### src/rtl/operand_fetch_pkg.sv
// Shared widths, state encoding and payload types for the operand fetch stage.
package operand_fetch_pkg;

    localparam int unsigned XLEN = 32;
    localparam int unsigned AW   = 5;
    localparam int unsigned NREG = 2 ** AW;

    localparam logic [AW-1:0] REG_ZERO = '0;

    typedef enum logic [1:0] {
        IDLE = 2'd0,
        READ = 2'd1,
        HOLD = 2'd2
    } of_state_e;

    typedef struct packed {
        logic [AW-1:0] rs1;
        logic [AW-1:0] rs2;
        logic [AW-1:0] rd;
        logic          wen;
    } of_instr_t;

    // x0 reads as zero; a same-cycle writeback beats the stale regfile read
    function automatic logic [XLEN-1:0] resolve_operand(
        input logic [AW-1:0]   rs,
        input logic            byp,
        input logic [XLEN-1:0] byp_data,
        input logic [XLEN-1:0] rf_data
    );
        if (rs == REG_ZERO) return '0;
        if (byp)            return byp_data;
        return rf_data;
    endfunction

endpackage

### src/rtl/operand_fetch_scoreboard.sv
// Pending-write tracker: one busy bit per register, set beats clear, x0 never busy.
module operand_fetch_scoreboard
    import operand_fetch_pkg::*;
(
    input  logic            clk,
    input  logic            rst,
    input  logic            set_en,
    input  logic [AW-1:0]   set_idx,
    input  logic            clr_en,
    input  logic [AW-1:0]   clr_idx,
    output logic [NREG-1:0] busy
);

    always_ff @(posedge clk) begin
        if (rst) begin
            busy <= '0;
        end else begin
            for (int unsigned i = 1; i < NREG; i++) begin
                if (set_en && (set_idx == AW'(i))) begin
                    busy[i] <= 1'b1;
                end else if (clr_en && (clr_idx == AW'(i))) begin
                    busy[i] <= 1'b0;
                end
            end
            busy[0] <= 1'b0;
        end
    end

endmodule

### src/rtl/operand_fetch.sv
// Operand fetch: hazard-checked issue of regfile reads, writeback bypass,
// and valid/ready hand-off of resolved operands to execute.
module operand_fetch
    import operand_fetch_pkg::*;
(
    input  logic            clk,
    input  logic            rst,
    input  logic            in_valid,
    output logic            in_ready,
    input  logic [AW-1:0]   in_rs1,
    input  logic [AW-1:0]   in_rs2,
    input  logic [AW-1:0]   in_rd,
    input  logic            in_wen,
    input  logic            wb_valid,
    input  logic [AW-1:0]   wb_rd,
    input  logic [XLEN-1:0] wb_data,
    output logic            rf_wr,
    output logic            rf_rd,
    output logic [AW-1:0]   rf_selwr,
    output logic [AW-1:0]   rf_selrd1,
    output logic [AW-1:0]   rf_selrd2,
    output logic [XLEN-1:0] rf_in,
    input  logic [XLEN-1:0] rf_out1,
    input  logic [XLEN-1:0] rf_out2,
    output logic            out_valid,
    input  logic            out_ready,
    output logic [XLEN-1:0] out_op1,
    output logic [XLEN-1:0] out_op2,
    output logic [AW-1:0]   out_rd,
    output logic            out_wen
);

    of_state_e       state;
    of_instr_t       instr_q;
    logic            byp1_q;
    logic            byp2_q;
    logic [XLEN-1:0] byp1_data_q;
    logic [XLEN-1:0] byp2_data_q;
    logic [NREG-1:0] busy;

    logic wb_hit1;
    logic wb_hit2;
    logic wb_hitd;
    logic hazard;
    logic accept;
    logic set_en;

    // A busy register released by this cycle's writeback does not stall
    always_comb begin
        wb_hit1 = wb_valid && (wb_rd == in_rs1);
        wb_hit2 = wb_valid && (wb_rd == in_rs2);
        wb_hitd = wb_valid && (wb_rd == in_rd);
        hazard  = (busy[in_rs1] && !wb_hit1)
               || (busy[in_rs2] && !wb_hit2)
               || (in_wen && busy[in_rd] && !wb_hitd);
        accept  = !rst && (state == IDLE) && in_valid && !hazard;
        set_en  = accept && in_wen && (in_rd != REG_ZERO);
    end

    assign in_ready  = accept;
    assign rf_rd     = accept;
    assign rf_selrd1 = accept ? in_rs1 : REG_ZERO;
    assign rf_selrd2 = accept ? in_rs2 : REG_ZERO;

    assign rf_wr    = !rst && wb_valid && (wb_rd != REG_ZERO);
    assign rf_selwr = wb_rd;
    assign rf_in    = wb_data;

    operand_fetch_scoreboard u_scoreboard (
        .clk     (clk),
        .rst     (rst),
        .set_en  (set_en),
        .set_idx (in_rd),
        .clr_en  (wb_valid),
        .clr_idx (wb_rd),
        .busy    (busy)
    );

    always_ff @(posedge clk) begin
        if (rst) begin
            state       <= IDLE;
            instr_q     <= '0;
            byp1_q      <= 1'b0;
            byp2_q      <= 1'b0;
            byp1_data_q <= '0;
            byp2_data_q <= '0;
            out_valid   <= 1'b0;
            out_op1     <= '0;
            out_op2     <= '0;
            out_rd      <= '0;
            out_wen     <= 1'b0;
        end else begin
            case (state)
                IDLE: begin
                    if (accept) begin
                        instr_q     <= '{rs1: in_rs1, rs2: in_rs2, rd: in_rd, wen: in_wen};
                        byp1_q      <= wb_hit1 && (in_rs1 != REG_ZERO);
                        byp2_q      <= wb_hit2 && (in_rs2 != REG_ZERO);
                        byp1_data_q <= wb_data;
                        byp2_data_q <= wb_data;
                        state       <= READ;
                    end
                end
                READ: begin
                    out_op1   <= resolve_operand(instr_q.rs1, byp1_q, byp1_data_q, rf_out1);
                    out_op2   <= resolve_operand(instr_q.rs2, byp2_q, byp2_data_q, rf_out2);
                    out_rd    <= instr_q.rd;
                    out_wen   <= instr_q.wen;
                    out_valid <= 1'b1;
                    state     <= HOLD;
                end
                HOLD: begin
                    if (out_ready) begin
                        out_valid <= 1'b0;
                        state     <= IDLE;
                    end
                end
                default: begin
                    out_valid <= 1'b0;
                    state     <= IDLE;
                end
            endcase
        end
    end

endmodule
### config.mk
export PLATFORM = asap7
export DESIGN_NAME = operand_fetch
export DESIGN_NICKNAME = d
export VERILOG_FILES = /design/src/rtl/operand_fetch_pkg.sv /design/src/rtl/operand_fetch_scoreboard.sv /design/src/rtl/operand_fetch.sv
export SDC_FILE = /design/constraint.sdc
export NUM_CORES = 1
export LEC_CHECK = 0
export BUFFER_PORTS_ARGS = -buffer_cell BUFx2_ASAP7_75t_R
export CORE_ASPECT_RATIO = 1.4
export CORE_MARGIN = 1.2
export CORE_UTILIZATION = 50
export CORNER = BC
export DETAILED_ROUTE_END_ITERATION = 8
export GPL_TIMING_DRIVEN = 0
export PLACE_DENSITY = 0.8
export RECOVER_POWER = 100
export SLEW_MARGIN = 20
export SYNTH_ARGS = -nofsm -noshare
export SYNTH_HDL_FRONTEND = slang
export SYNTH_SLANG_ARGS = --single-unit
### constraint.sdc
# times in ps, capacitances in fF
create_clock -name clk -period 570 [get_ports clk]
set_input_delay 57 -clock clk [delete_from_list [all_inputs] [get_ports clk]]
set_output_delay 57 -clock clk [all_outputs]
set_load 3 [all_outputs]
* Yosys cells after proc, flatten, opt, wreduce, memory -nomap -nowiden
Cells that the tools add are included.
** Operators by class
- Equality and inequality tests :: 69
- Bitwise logic cells :: 1
- Muxes and demuxes :: 97
- Reduce and logical (&&, ||, !) cells :: 126
- $lt $le $gt $ge :: 3
** Operator list (number)
- two-way mux 32 bit :: 8
- equality test 5 bit (second input constant) :: 32
- equality test 5 x 4 -> 1 bit (second input constant) :: 16
- two-way mux 1 bit :: 80
- logical AND 1 bit :: 78
- nonzero test 2 bit :: 31
- equality test 5 x 3 -> 1 bit (second input constant) :: 8
- equality test 5 x 2 -> 1 bit (second input constant) :: 4
- nonzero test 5 bit :: 4
- < comparator 5 x 6 -> 1 bit (second input constant) :: 3
- binary-select mux 1 bit (select 5 bit) :: 3
- equality test 5 bit :: 3
- equality test 5 x 1 -> 1 bit (second input constant) :: 2
- zero test 5 bit :: 2
- two-way mux 5 bit :: 2
- one-hot mux 2 bit (3 select lines) :: 1
- AND reduction 2 bit :: 3
- zero test 1 bit :: 5
- two-way mux 2 bit :: 2
- != test 2 bit (second input constant) :: 2
- one-hot mux 1 bit (3 select lines) :: 1
- equality test 2 x 1 -> 1 bit (second input constant) :: 1
- equality test 2 bit (second input constant) :: 1
- zero test 2 bit :: 1
- other kinds (2) :: 3
** Word-level totals
- Input bits :: 122
- Flip-flop bits (word level) :: 155

* Logic depth before layout (Yosys ltp)
Gate-level depths: netlist of run 1.
- Depth in word-level cells :: 12
- Gate-level depth with buffers :: 13
- Mapped depth without buffers :: 8

* Modules after synthesis
A second synthesis of run 1 with hierarchy kept.
** Second synthesis, totals
- Cell total of the unflattened synthesis :: 1091
- Area total of the unflattened synthesis :: 130.608 um^2
** By module, submodules not included
- operand_fetch :: area an instance 109.437 um^2, instances 1, cells each 917
- operand_fetch_scoreboard :: area an instance 21.170 um^2, instances 1, cells each 174

* Least setup slack after synthesis of run 1
OpenSTA, ideal clock, no wires.
- Path type :: in2out
- Start point :: in in_rs1[0]
- End point :: out rf_selrd1[4]
- Data required time :: 513.0 ps
- Stages :: 13
- Arrival time :: 280.9 ps
- Setup slack :: 232.1 ps
- Path through :: BUFx4f -> BUFx4f -> NAND2x1 -> OA211x2 -> OR4x1 -> NAND2x1 -> OAI21x1 -> OA211x2 -> BUFx4f -> NOR2x2 -> BUFx3 -> BUFx3 -> AND2x2
** Between the ends
- Cells in the longest elaborated chain, start to end :: 9
- Elaborated cells between the ends (all ways) :: 11
** RTL lines
- start: declaration :: line operand_fetch.sv:10 : input logic [AW-1:0] in_rs1,
- branches (longest 3 deep; another with binary-select mux 1 bit (select 5 bit))
- logical AND 1 bit (*) :: line operand_fetch.sv:53 : hazard = (busy[in_rs1] && !wb_hit1)
- logical OR 1 bit (*) :: line operand_fetch.sv:54 : || (busy[in_rs2] && !wb_hit2)
- logical OR 1 bit (*) :: line operand_fetch.sv:55 : || (in_wen && busy[in_rd] && !wb_hitd);
- zero test 1 bit (*) :: line operand_fetch.sv:56 : accept = !rst && (state == IDLE) && in_valid && !hazard;
- logical AND 1 bit (*) :: line operand_fetch.sv:56
- two-way mux 5 bit (*) :: line operand_fetch.sv:62 : assign rf_selrd1 = accept ? in_rs1 : REG_ZERO;
- end: declaration :: line operand_fetch.sv:20 : output logic [AW-1:0] rf_selrd1,
Every way passes the cells marked *. The select of a mux whose other input is x is not followed.

* Final worst setup path of run 1
- Start point :: reg u_scoreboard.busy[29]
- End point :: out rf_selrd2[4]
** Between the ends
- Cells in the longest elaborated chain, start to end :: 8
- Elaborated cells between the ends (all ways) :: 15
** RTL lines
- start: declaration :: line operand_fetch_scoreboard.sv:11 : output logic [NREG-1:0] busy
- start signal: assignment :: line operand_fetch_scoreboard.sv:16 : busy <= '0;
- start signal: indexed assignment :: line operand_fetch_scoreboard.sv:20 : busy[i] <= 1'b1;
- start signal: indexed assignment :: line operand_fetch_scoreboard.sv:22 : busy[i] <= 1'b0;
- binary-select mux 1 bit (select 5 bit) (on tied branches) :: line operand_fetch.sv:53, operand_fetch.sv:54, operand_fetch.sv:55
- two-way mux 1 bit (on tied branches) :: line operand_fetch.sv:53, operand_fetch.sv:54, operand_fetch.sv:55
- logical AND 1 bit (on tied branches) :: line operand_fetch.sv:53, operand_fetch.sv:54, operand_fetch.sv:55
- logical OR 1 bit / logical AND 1 bit (equally long branches) :: line operand_fetch.sv:54, operand_fetch.sv:55
- logical OR 1 bit (*) :: line operand_fetch.sv:55
- zero test 1 bit (*) :: line operand_fetch.sv:56
- logical AND 1 bit (*) :: line operand_fetch.sv:56
- two-way mux 5 bit (*) :: line operand_fetch.sv:63 : assign rf_selrd2 = accept ? in_rs2 : REG_ZERO;
- end: declaration :: line operand_fetch.sv:21 : output logic [AW-1:0] rf_selrd2,
Mark *: on every way between the ends. The rest lies on a longest branch, timed or not. The select of a mux whose other input is x is not followed.

==> results of run 1 <==
-- metal layers --
metal	GRT usage	vias to the layer above	share of wire
M6	0	0	0
M5	0.0391	0	0.048
M2	0.235	5900	0.30
M7	0	-	0
M4	0.0328	178	0.11
M1	-	4223	-
M3	0.288	846	0.54
-- layout make-up --
type,count,area (um^2)
fillers,1406,99.3
clock buffers,22,4.99
multi-input cells,657,68.9
repair buffers,231,16.8
inverters,166,7.26
well taps,140,4.08
plain buffers,133,10.4
flip-flops and latches,154,44.9
clock inverters,10,1.52
-- state kept, by name (all words and copies together) (netlist names) --
name               count
out_op2               32
byp2_data_q           32
byp1_q                 1
instr_q               16
out_wen                1
u_scoreboard.busy     31
out_rd                 5
out_valid              1
state                  2
byp2_q                 1
out_op1               32
-- path summary, 6_finish.rpt --
kind | slack [ps] | endpoint | depth (start not counted) | from
worst min register to register | 48 | out_op2[4] | 2 | out_op2[4]
worst min-delay path | 9 | byp2_data_q[13] | 2 | wb_data[13]
worst max-delay path | 133 | rf_selrd2[4] | 12 | u_scoreboard.busy[29]
worst max register to register | 264 | u_scoreboard.busy[20] | 11 | u_scoreboard.busy[29]
-- worst max-delay path, delay by kind of cell (launching register included) --
kind	cells	cell delay (ps)
buffers and inverters	4	97
AO/OA/AOI/OAI	4	83
AND/OR/NAND/NOR	4	75
flip-flops	1	54
-- report_power, final --
| group | leakage [nW] | internal [mW] | switching [mW] | total [mW] |
|---|---|---|---|---|
| sequential | 25.4 | 0.424 | 0.00715 | 0.431 |
| combinational | 71.3 | 0.0854 | 0.0953 | 0.181 |
| clock | 5.74 | 0.264 | 0.186 | 0.450 |
-- per-stage QoR --
step                      setup slack [ps]  area (um^2)  power (mW)  cells  hold slack [ps]
after detailed placement               188          153       0.625   1481             47.5
after global routing                   127          159        1.08   1513             7.92
after global placement                 187          153       0.624   1481             47.3
after floorplan                        232          132       0.576   1110             45.7
after CTS                              163          159        1.06   1513             8.93
final                                  133          159        1.06   1513             9.14
-- placed cells by master (no fill, tap or decap), types with 7 or more instances in the layout --
cell,n
AND3x1_ASAP7_75t_R,17
OA21x2_ASAP7_75t_R,72
NOR2x1_ASAP7_75t_R,7
OR3x1_ASAP7_75t_R,64
BUFx2_ASAP7_75t_R,352
AO21x1_ASAP7_75t_R,55
DFFHQNx1_ASAP7_75t_R,154
AOI211x1_ASAP7_75t_R,7
INVx1_ASAP7_75t_R,166
OR4x1_ASAP7_75t_R,11
AND4x1_ASAP7_75t_R,11
OA211x2_ASAP7_75t_R,92
OAI22x1_ASAP7_75t_R,88
NAND2x1_ASAP7_75t_R,104
AND2x2_ASAP7_75t_R,96
BUFx10_ASAP7_75t_R,16
-- cell families after synthesis --
| family | after synthesis | synth area share |
|---|---|---|
| buffers and inverters | 299 | 0.137 |
| DFF | 154 | 0.340 |
| xor gates and xnor gates | 7 | 0.00851 |
| and+or+nand+nor | 318 | 0.215 |
| AOI/OAI and AO/OA | 332 | 0.299 |
==> summary.md, run 1 <==
| Metric | Value |
|---|---|
| Status | finished, final reports clean |
| Area of the die | 349 um^2 |
| Number of endpoints with negative hold slack in the final report | 0 |
| CTS H-Tree Depth | 4 |
| Final core utilization | 0.615 |
| Number of buffers inserted to repair setup after CTS | 0 |
| Power density over cell area | 6680 mW/mm^2 |
| Nets@finish | 1482 |
| Yosys warns | 1 |
| Estimated wirelength of the detail-placed design | 2.93 mm |
| Number of placement rows | 70 |
| Leakage power summed over all cells | 102 nW |
| Maximum clock frequency | 2290 MHz |
| Clock tree root driver cell | BUFx4_ASAP7_75t_R |
| Min Clock Period, post-route | 437 ps |
| Transition time at the pin with the least slew margin | 56.1 ps |
| Area share of the largest cell type after synthesis | 0.340 |
| TritonCTS Sinks | 154 |
| Final total negative setup slack | 0 ps |
| Number of maximum-capacitance constraint violations | 0 |
| Total Routed Length | 3.64 mm |
| Seq/Total Area, Yosys | 0.340 |
| M4 wire length | 419 um |
| Top post-synthesis cells by area | DFFHQNx1_ASAP7_75t_R (34%), OAI22x1_ASAP7_75t_R (9.7%), OA211x2_ASAP7_75t_R (8.1%), NAND2x1_ASAP7_75t_R (6.9%), AND2x2_ASAP7_75t_R (6.4%) |
| Initial core utilization | 0.511 |
| Latest clock arrival within the worst-skew pair | 64 ps |
| Ports placed on the boundary | 243 |
| Width of the die | 16.1 um |
| Number of nets with antenna violations after routing | 0 |
| Largest fanout on the critical path | 10 |
| Buffers from clock root to sink, at most | 2 |
| Net count of the mapped netlist | 1232 |
| Worst Path Required | 513 ps |
| Number of pins exceeding their max-slew limit in the final report | 0 |
| First-pass GRT wire length | 5.45 mm |
| Setup repair after global routing missed its margin | false |
| Crit-path max cell delay | 54 ps |
| Total core area | 258 um^2 |
| Most frequent cells after synthesis | INVx1_ASAP7_75t_R (166), DFFHQNx1_ASAP7_75t_R (154), BUFx2_ASAP7_75t_R (112) |
| Number of input and output port buffers inserted | 231 |
| Count of unique library cells instantiated by Yosys | 33 |
| Share of post-route cells with drive strength above 1 | 0.486 |
| Crit-path cells | NAND2x1, OA211x2, OA21x2, OR4x1, AO21x1, AO221x1, BUFx2, NOR2x1, BUFx2, BUFx2, AND2x2, BUFx2 |
| Peak VDD IR | 2.57 mV |
| Setup Viol. Count Final | 0 |
| DRC Markers | 0 |
| Cell type contributing the most total cell area after synthesis | DFFHQNx1_ASAP7_75t_R |
| Hold Crit Class | in -> reg |
| All-layer global routing usage | 0.124 |
| M2 Routed Length | 1.10 mm |
| Ys async rst share | 0 |
| Number of global-route vias before repair | 10376 |
| Pin count of the biggest net entering global routing | 17 |
| Leading cell type by number of instances after synthesis | INVx1_ASAP7_75t_R |
| Total of hold buffers inserted after clock tree synthesis | 0 |
| Clock slew at reported path FFs | 16 ps |
| Synth-to-layout area growth | 20.4% |
| Grt ovf | 0 |
| Primary flip-flop cell chosen by synthesis mapping | DFFHQNx1_ASAP7_75t_R |
| Total iterations of the first detailed-routing run | 4 |
| Placer's final routability congestion estimate | 0.561 |
| DRC marker count from the first detailed-route iteration | 234 |
| Detail-routed net length per standard cell | 2.41 um |
| Crit path arrival time | 380 ps |
| Average footprint of a synthesized cell | 0.119 um^2 |
| Final critical-path share of the clock period | 0.766 |
| Startpoint type of the worst setup path | flop |
| Slowest CP cell | DFFHQNx1_ASAP7_75t_R |
| Count of vias placed by the detailed router | 11147 |
| Die boundary height | 21.6 um |
| CTS Buf Count | 17 |
| Most used cell, CP | BUFx2_ASAP7_75t_R |
| Detail-routed via count per cell | 7.37 |
| Cell Area, Synth | 132 um^2 |
| Crit path capture type | primary output |
| Wire length on M3 | 1.95 mm |
| CTS tree | done |
| Clk_skew | 5.28 ps |
| Antenna Diode Count | 0 |
| Synthesized netlist cell count | 1110 |
| Path type of the worst setup path | reg -> out |
| Remaining max-slew budget at the tightest pin | 0.825 |
| Number of synthesized register bits | 154 |
| Cells resized by post-CTS repair | 0 |
(Power assumes the default switching activity.)
==> inputs of run 2 (changes only) <==
--- a/config.mk
+++ b/config.mk
@@ -5,6 +5,7 @@
 export SDC_FILE = /design/constraint.sdc
 export NUM_CORES = 1
 export LEC_CHECK = 0
+export ABC_AREA = 1
 export BUFFER_PORTS_ARGS = -buffer_cell BUFx2_ASAP7_75t_R
 export CORE_ASPECT_RATIO = 1.4
 export CORE_MARGIN = 1.2
@@ -12,7 +13,7 @@
 export CORNER = BC
 export DETAILED_ROUTE_END_ITERATION = 8
 export GPL_TIMING_DRIVEN = 0
-export PLACE_DENSITY = 0.8
+export PLACE_DENSITY = 0.82
 export RECOVER_POWER = 100
 export SLEW_MARGIN = 20
 export SYNTH_ARGS = -nofsm -noshare
==> constraint.sdc (replaced) <==
# times in ps, capacitances in fF
create_clock -name clk -period 400 [get_ports clk]
set_input_delay 40 -clock clk [delete_from_list [all_inputs] [get_ports clk]]
set_output_delay 40 -clock clk [all_outputs]
set_load 3 [all_outputs]
==> run 2 against run 1 <==
  * Synthesized area is 9.7% higher
  * Routed wire length is 8.1% higher
  * Sequential share of layout area is 2.5 points lower
  * Register-to-register slack worse by 150 ps
  * Clock power is 50% higher
  * Critical path type unchanged
  * Critical endpoint is now rf_rd
  * Largest power group unchanged
==> summary.md, run 2 <==
| Metric | Value |
|---|---|
| Status | finished, final reports clean |
| Number of nets with antenna violations after routing | 0 (unchanged) |
| Seq/Total Area, Yosys | 0.310 (-0.0300) |
| Placer's final routability congestion estimate | 0.645 (+15%) |
| Number of pins exceeding their max-slew limit in the final report | 0 (unchanged) |
| Width of the die | 16.8 um (+4.0%) |
| DRC Markers | 0 (unchanged) |
| Cell type contributing the most total cell area after synthesis | DFFHQNx1_ASAP7_75t_R |
| All-layer global routing usage | 0.125 (+0.00102) |
| Number of placement rows | 74 (+5.7%) |
| Largest family of logic cells by synthesized area | compound AO/OA/AOI/OAI gates |
| Power density over cell area | 9520 mW/mm^2 (+42%) |
| Number of global-route vias before repair | 11007 (+6.1%) |
| Clk_skew | 5.24 ps (-0.0409 ps) |
| Number of synthesized register bits | 154 (unchanged) |
| Filler Cells Inserted | 1514 (+7.7%) |
| Worst Path Required | 360 ps (-153 ps) |
| Maximum clock frequency | 2740 MHz |
| Total cell area at the placement stage | 166 um^2 (+8.4%) |
| Gate power share | 0.211 (+0.041) |
| Final critical-path share of the clock period | 0.912 |
| Crit path capture type | primary output |
| M4 wire length | 451 um (+7.6%) |
| Wire length on M3 | 2.08 mm (+6.4%) |
| Top Usage Layer GRT | M3 |
| Commonest non-fill, non-tap cells in the layout | BUFx2_ASAP7_75t_R (388), DFFHQNx1_ASAP7_75t_R (154), INVx1_ASAP7_75t_R (145), OA21x2_ASAP7_75t_R (145), NAND2x1_ASAP7_75t_R (102) |
| Most frequent standard cell in the layout excluding fill and tap cells | BUFx2_ASAP7_75t_R |
| Min Clock Period, post-route | 365 ps |
| Total of hold buffers inserted after clock tree synthesis | 37 (+37) |
| Ys async rst share | 0 (unchanged) |
| Cell Area, Synth | 145 um^2 (+9.7%) |
| Crit path arrival time | 325 ps (-55 ps) |
| Initial core utilization | 0.506 (-0.00485) |
| Cells resized by post-CTS repair | 0 (unchanged) |
| Count of unique library cells instantiated by Yosys | 34 (+3.0%) |
| Final core utilization | 0.611 (-0.00497) |
| Number of maximum-capacitance constraint violations | 0 (unchanged) |
| Total iterations of the first detailed-routing run | 4 (unchanged) |
| Path type of the worst setup path | reg -> out |
| Sw Pwr | 0.454 mW (+57%) |
| DRC marker count from the first detailed-route iteration | 223 (-4.7%) |
| Total core area | 286 um^2 (+11%) |
| Ports placed on the boundary | 243 (unchanged) |
| Post-synthesis xor/xnor area fraction | 0.0122 (+0.00368) |
| Share of total power in the clock network | 0.406 (-0.018) |
| Top post-synthesis cells by area | DFFHQNx1_ASAP7_75t_R (31%), OA21x2_ASAP7_75t_R (10%), AOI21x1_ASAP7_75t_R (6.2%), NAND2x1_ASAP7_75t_R (6.2%), NOR2x1_ASAP7_75t_R (6.0%) |
| Grt ovf | 0 (unchanged) |
| Average footprint of a synthesized cell | 0.120 um^2 (+0.78%) |
| Worst setup timing slack at the placement stage | 83.8 ps (-104 ps) |
| Clock tree root driver cell | BUFx4_ASAP7_75t_R |
| Estimated wirelength of the detail-placed design | 3.16 mm (+8.1%) |
| Number of buffers inserted to repair setup after CTS | 0 (unchanged) |
| Setup Viol. Count Final | 0 (unchanged) |
| Fraction of the mapped netlist area in compound gates | 0.313 (+0.0137) |
| Area of the die | 378 um^2 (+8.4%) |
| CTS tree | done |
| Cell-internal power | 1.21 mW (+56%) |
| CTS Buf Count | 17 (unchanged) |
| GRT M4 Usage | 0.0342 (+0.00139) |
| CTS H-Tree Depth | 4 (unchanged) |
| Yosys warns | 1 (unchanged) |
| Transition time at the pin with the least slew margin | 78.1 ps (+22.1 ps) |
| Number of endpoints with negative hold slack in the final report | 0 (unchanged) |
| First-pass GRT wire length | 5.87 mm (+7.8%) |
| Fraction of power consumed by sequential logic | 0.383 (-0.023) |
| Sw Share | 0.273 (+0.00148) |
| Fraction of the mapped netlist area in simple logic gates | 0.238 (+0.0233) |
| M2 Routed Length | 1.19 mm (+8.6%) |
| Antenna Diode Count | 0 (unchanged) |
| Latest clock arrival within the worst-skew pair | 66 ps (+2 ps) |
| Clock slew at reported path FFs | 13 ps (-3 ps) |
| Startpoint type of the worst setup path | flop |
| TritonCTS Sinks | 154 (unchanged) |
| Synthesized-area fraction occupied by adder cells | 0 (unchanged) |
| Cell area after layout | 175 um^2 (+9.8%) |
| Detail-routed net length per standard cell | 2.37 um (-1.6%) |
| Fin worst setup slack | 35.2 ps (-98.0 ps) |
| Remaining max-slew budget at the tightest pin | 0.756 (-0.0690) |
| GR Util M3 | 0.280 (-0.00796) |
| Setup repair after global routing missed its margin | false |
| Most frequent cells after synthesis | DFFHQNx1_ASAP7_75t_R (154), OA21x2_ASAP7_75t_R (145), INVx1_ASAP7_75t_R (144) |
| Area share of the largest cell type after synthesis | 0.310 (-0.0300) |
| Synth-to-layout area growth | 20.6% |
| Leakage power summed over all cells | 118 nW (+15%) |
| Synthesized netlist cell count | 1208 (+8.8%) |
| Count of vias placed by the detailed router | 11737 (+5.3%) |
| Nets@finish | 1623 (+9.5%) |
| Total Routed Length | 3.94 mm (+8.1%) |
| Hold Crit Class | in -> reg |
| Buffers from clock root to sink, at most | 2 (unchanged) |
| Die boundary height | 22.5 um (+4.2%) |
| Top Registers | byp2_data_q: 32 flops, out_op1: 32 flops, out_op2: 32 flops |
| Detail-routed via count per cell | 7.06 (-4.1%) |
| M2 Track Usage GR | 0.238 (+0.00320) |
| Net count of the mapped netlist | 1330 (+8.0%) |
| Final total negative setup slack | 0 ps (unchanged) |
| Largest fanout on the critical path | 11 (+1) |
| Share of post-route cells with drive strength above 1 | 0.483 (-0.00231) |
| Number of input and output port buffers inserted | 229 (-0.87%) |
| Pin count of the biggest net entering global routing | 17 (unchanged) |
| Leading cell type by number of instances after synthesis | DFFHQNx1_ASAP7_75t_R |
| Peak VDD IR | 4.24 mV (+65%) |
| Primary flip-flop cell chosen by synthesis mapping | DFFHQNx1_ASAP7_75t_R |
[run 2: cell types whose count changed after synthesis, moves of 64 or more]
cell,previous run,this run
AOI21x1_ASAP7_75t_R,5,77
OAI21x1_ASAP7_75t_R,3,68
OAI22x1_ASAP7_75t_R,88,2
OR3x1_ASAP7_75t_R,64,0
NOR2x1_ASAP7_75t_R,6,100
OA21x2_ASAP7_75t_R,72,145
[run 2: worst paths after layout]
path	from	endpoint	slack (ps)	depth (start not counted)
hold reg to reg	out_valid	out_valid	37	1
setup / recovery	u_scoreboard.busy[17]	rf_rd	35	12
hold / removal	wb_data[21]	byp2_data_q[21]	2	4
setup reg to reg	u_scoreboard.busy[1]	instr_q[10]	118	13
[run 2: power groups by stage]
stage	clock (mW)	combinational, mW	sequential (mW)
detailed placement	0	0.343	0.655
global route	0.694	0.363	0.637
global placement	0	0.341	0.654
finish	0.675	0.351	0.636
floorplan	0	0.260	0.653
CTS	0.676	0.352	0.636
[run 2: cell families after synthesis]
kind of cell           after synthesis
flip-flops                         154
AND/OR/NAND/NOR                    349
AO/OA/AOI/OAI                      413
buffers and inverters              281
XOR/XNOR                            11
[run 2: cell type report]
| cell class | instances | area (um^2) | area share |
|---|---|---|---|
| multi-input combinational | 773 | 81.5 | 0.467 |
| sequential | 154 | 44.9 | 0.257 |
| timing repair buffer | 274 | 20.0 | 0.114 |
| buffer | 132 | 10.5 | 0.0603 |
| inverter | 149 | 6.65 | 0.0381 |
| clock buffer | 25 | 5.77 | 0.0331 |
| tap | 148 | 4.32 | 0.0247 |
| clock inverter | 7 | 0.889 | 0.00510 |
[run 2: metrics by stage]
stage / power (mW) / cells / hold slack, ps
5_1_grt: 1.69 / 1662 / 0.117
4_1_cts: 1.66 / 1654 / 0.0136
3_5_place_dp: 0.998 / 1585 / 36.4
2_1_floorplan: 0.912 / 1208 / 35.2
3_3_place_gp: 0.995 / 1585 / 36.2
6_report: 1.66 / 1662 / 1.88
[run 2: per-layer routing]
layer,part of all wire,up-vias
M1,-,4514
M2,0.30,6171
M3,0.53,882
M4,0.11,170
M5,0.056,0
M6,0,0
M7,0,-
[run 2: critical path: stages, from the launching register on]
cell and delay [ps]:
DFFHQNx1_ASAP7_75t_R 55, NOR2x1_ASAP7_75t_R 17, OAI21x1_ASAP7_75t_R 12, AOI21x1_ASAP7_75t_R 13
NOR3x1_ASAP7_75t_R 13, AOI21x1_ASAP7_75t_R 10, NAND2x1_ASAP7_75t_R 15, NAND2x2_ASAP7_75t_R 12
NOR2x2_ASAP7_75t_R 9, BUFx2_ASAP7_75t_R 24, BUFx2_ASAP7_75t_R 38, BUFx2_ASAP7_75t_R 22
BUFx2_ASAP7_75t_R 16
==> inputs of run 3 (changes only) <==
--- a/config.mk
+++ b/config.mk
@@ -13,6 +13,7 @@
 export CORNER = BC
 export DETAILED_ROUTE_END_ITERATION = 8
 export GPL_TIMING_DRIVEN = 0
+export MAX_ROUTING_LAYER = M5
 export PLACE_DENSITY = 0.82
 export RECOVER_POWER = 100
 export SLEW_MARGIN = 20
==> run 3 against run 2 <==
  * Worst setup slack better by 2.3 ps
  * Sequential power hardly changed
  * Die area is the same
  * Final cell count fell by 0.12%
  * Clock skew decreased by 0.65 ps
  * Clock power about the same
  * Power shrank 0.11%
  * Critical path depth is the same
  * Critical path type unchanged
==> summary.md, run 3 (synthesis results as in run 2) <==
| Metric | Value |
|---|---|
| End point of the most critical hold path | byp2_data_q[22] |
| Worst Hold Slack | 1.85 ps (-0.0338 ps) |
| Share of total power in the clock network | 0.406 (about the same) |
| Worst hold stages | 4 (unchanged) |
| Gate power share | 0.211 (about the same) |
| CTS H-Tree Depth | 4 (unchanged) |
| Min Clock Period, post-route | 362 ps (-2.28 ps) |
| Cell-internal power | 1.21 mW (about the same) |
| Remaining max-slew budget at the tightest pin | 0.755 (about the same) |
| Crit path arrival time | 323 ps (-2 ps) |
| DRC marker count from the first detailed-route iteration | 232 (+4.0%) |
| Count of cells along the worst register-to-register path | 12 (-1) |
| Placer's final routability congestion estimate | 0.719 (+12%) |
| Cells resized by post-CTS repair | 0 (unchanged) |
| Beginning of the worst hold path | wb_data[22] |
| Top Registers | byp2_data_q: 32 flops, out_op1: 32 flops, out_op2: 32 flops |
| Synth-to-layout area growth | 20.5% (about the same) |
| Setup Viol. Count Final | 0 (unchanged) |
| Estimated wirelength of the detail-placed design | 3.16 mm (unchanged) |
| Number of nets with antenna violations after routing | 0 (unchanged) |
| Final total negative setup slack | 0 ps (unchanged) |
| Commonest non-fill, non-tap cells in the layout | BUFx2_ASAP7_75t_R (386), DFFHQNx1_ASAP7_75t_R (154), INVx1_ASAP7_75t_R (145), OA21x2_ASAP7_75t_R (145), NAND2x1_ASAP7_75t_R (102) |
| Area of the die | 378 um^2 (unchanged) |
| Endpoint of the worst register-to-register path | instr_q[14] |
| Clk_skew | 4.60 ps (-0.646 ps) |
| Total core area | 286 um^2 (unchanged) |
| CP Launch Point | u_scoreboard.busy[10] |
| Hold Crit Class | in -> reg |
| Width of the die | 16.8 um (unchanged) |
| Top Usage Layer GRT | M3 |
| Final critical-path share of the clock period | 0.906 (-0.00571) |
| Fraction of power consumed by sequential logic | 0.383 (about the same) |
| Clock tree root driver cell | BUFx4_ASAP7_75t_R |
| Die boundary height | 22.5 um (unchanged) |
| Path type of the worst setup path | reg -> out |
| TritonCTS Sinks | 154 (unchanged) |
| Detail-routed via count per cell | 7.08 (+0.21%) |
| Crit path capture type | primary output |
| CTS Buf Count | 17 (unchanged) |
| Leakage power summed over all cells | 118 nW (about the same) |
| Startpoint type of the worst setup path | flop |
| Number of maximum-capacitance constraint violations | 0 (unchanged) |
| Final core utilization | 0.610 (about the same) |
| First-pass GRT wire length | 5.88 mm (+0.19%) |
| Startpoint of the worst register-to-register path | u_scoreboard.busy[8] |
| Grt ovf | 0 (unchanged) |
| Number of endpoints with negative hold slack in the final report | 0 (unchanged) |
| Total cell area at the placement stage | 166 um^2 (unchanged) |
| Total Routed Length | 3.93 mm (-0.33%) |
| Largest fanout on the critical path | 11 (unchanged) |
| DRC Markers | 0 (unchanged) |
| CTS tree | done |
| GR Util M3 | 0.279 (-0.000864) |
| Latest clock arrival within the worst-skew pair | 66 ps (about the same) |
| Most frequent standard cell in the layout excluding fill and tap cells | BUFx2_ASAP7_75t_R |
| Sw Share | 0.273 (-0.000534) |
| Number of pins exceeding their max-slew limit in the final report | 0 (unchanged) |
| Sw Pwr | 0.453 mW (-0.30%) |
| Status | finished, final reports clean |
| Number of placement rows | 74 (unchanged) |
| Nets@finish | 1621 (-0.12%) |
| All-layer global routing usage | 0.162 (+0.0374) |
| Buffers from clock root to sink, at most | 2 (unchanged) |
| Antenna Diode Count | 0 (unchanged) |
| Total iterations of the first detailed-routing run | 4 (unchanged) |
| Ports placed on the boundary | 243 (unchanged) |
| Setup repair after global routing missed its margin | false |
| Power density over cell area | 9520 mW/mm^2 (about the same) |
| Maximum clock frequency | 2760 MHz (+0.63%) |
| GRT M4 Usage | 0.0302 (-0.00403) |
| Number of global-route vias before repair | 10969 (-0.35%) |
| Clock slew at reported path FFs | 13 ps (about the same) |
| Share of post-route cells with drive strength above 1 | 0.483 (-0.000683) |
| Initial core utilization | 0.506 (unchanged) |
| Count of vias placed by the detailed router | 11747 (+0.085%) |
| Detail-routed net length per standard cell | 2.37 um (-0.21%) |
| Pin count of the biggest net entering global routing | 17 (unchanged) |
| Peak VDD IR | 4.24 mV (about the same) |
| Number of input and output port buffers inserted | 229 (unchanged) |
| Transition time at the pin with the least slew margin | 78.3 ps (+0.217 ps) |
| Worst Path Required | 360 ps (about the same) |
| Cell area after layout | 174 um^2 (about the same) |
| M2 Track Usage GR | 0.241 (+0.00275) |
| R2r setup slk | 118 ps (about the same) |
-- run 3: changes by cell type in the layout (fill, tap and decap cells not counted), sizes merged --
cell  previous run  this run
BUF            431       429
-- run 3: cell type report --
type,count,area [um^2]
Buffer,132,10.5
Sequential cell,154,44.9
Tap cell,148,4.32
Clock buffer,25,5.77
Timing Repair Buffer,272,19.8
Clock inverter,7,0.889
Multi-Input combinational cell,773,81.5
Inverter,149,6.65
Fill cell,1518,112
-- run 3: how the worst max path moves through the flow --
| stage | end | slack (ps) |
|---|---|---|
| after floorplan | rf_selrd1[1] | 130 |
| after global placement | rf_selrd1[0] | 85 |
| after detailed placement | rf_selrd1[0] | 84 |
| after CTS | rf_selrd1[0] | 56 |
| after global routing | rf_rd | 27 |
| final | rf_rd | 38 |
-- run 3: power groups by stage --
stage	combinational, mW	sequential [mW]	clock (mW)
floorplan	0.260	0.653	0
global placement	0.341	0.654	0
detailed placement	0.343	0.655	0
CTS	0.353	0.636	0.676
global route	0.363	0.637	0.693
finish	0.350	0.636	0.674
-- run 3: worst max-delay path, stage by stage (launching register included) --
cell                  delay [ps]
DFFHQNx1_ASAP7_75t_R          53
NOR2x1_ASAP7_75t_R            17
OAI21x1_ASAP7_75t_R           13
AOI21x1_ASAP7_75t_R           11
OAI21x1_ASAP7_75t_R           12
AOI21x1_ASAP7_75t_R           10
NAND2x1_ASAP7_75t_R           16
NAND2x2_ASAP7_75t_R           11
NOR2x2_ASAP7_75t_R             9
BUFx2_ASAP7_75t_R             24
BUFx2_ASAP7_75t_R             38
BUFx2_ASAP7_75t_R             22
BUFx2_ASAP7_75t_R             16
-- run 3: per-layer routing --
layer / share of wire / wire (um)
M2: 0.30 / 1180
M3: 0.53 / 2070
M4: 0.11 / 450
M5: 0.059 / 230
M6: 0 / 0
M7: 0 / 0
-- run 3: repair_timing --
action	CTS	global route
hold buffers	38	5
setup buffers	0	0
hold endpoints to repair	33	5
setup endpoints to repair	0	0
-- run 3: stage by stage --
step	setup slack (ps)	cells	power, mW
6_report	37.5	1660	1.66
5_1_grt	26.7	1660	1.69
4_1_cts	56.4	1655	1.66
3_5_place_dp	83.6	1585	0.998
3_3_place_gp	84.6	1585	0.995
2_1_floorplan	130	1208	0.912
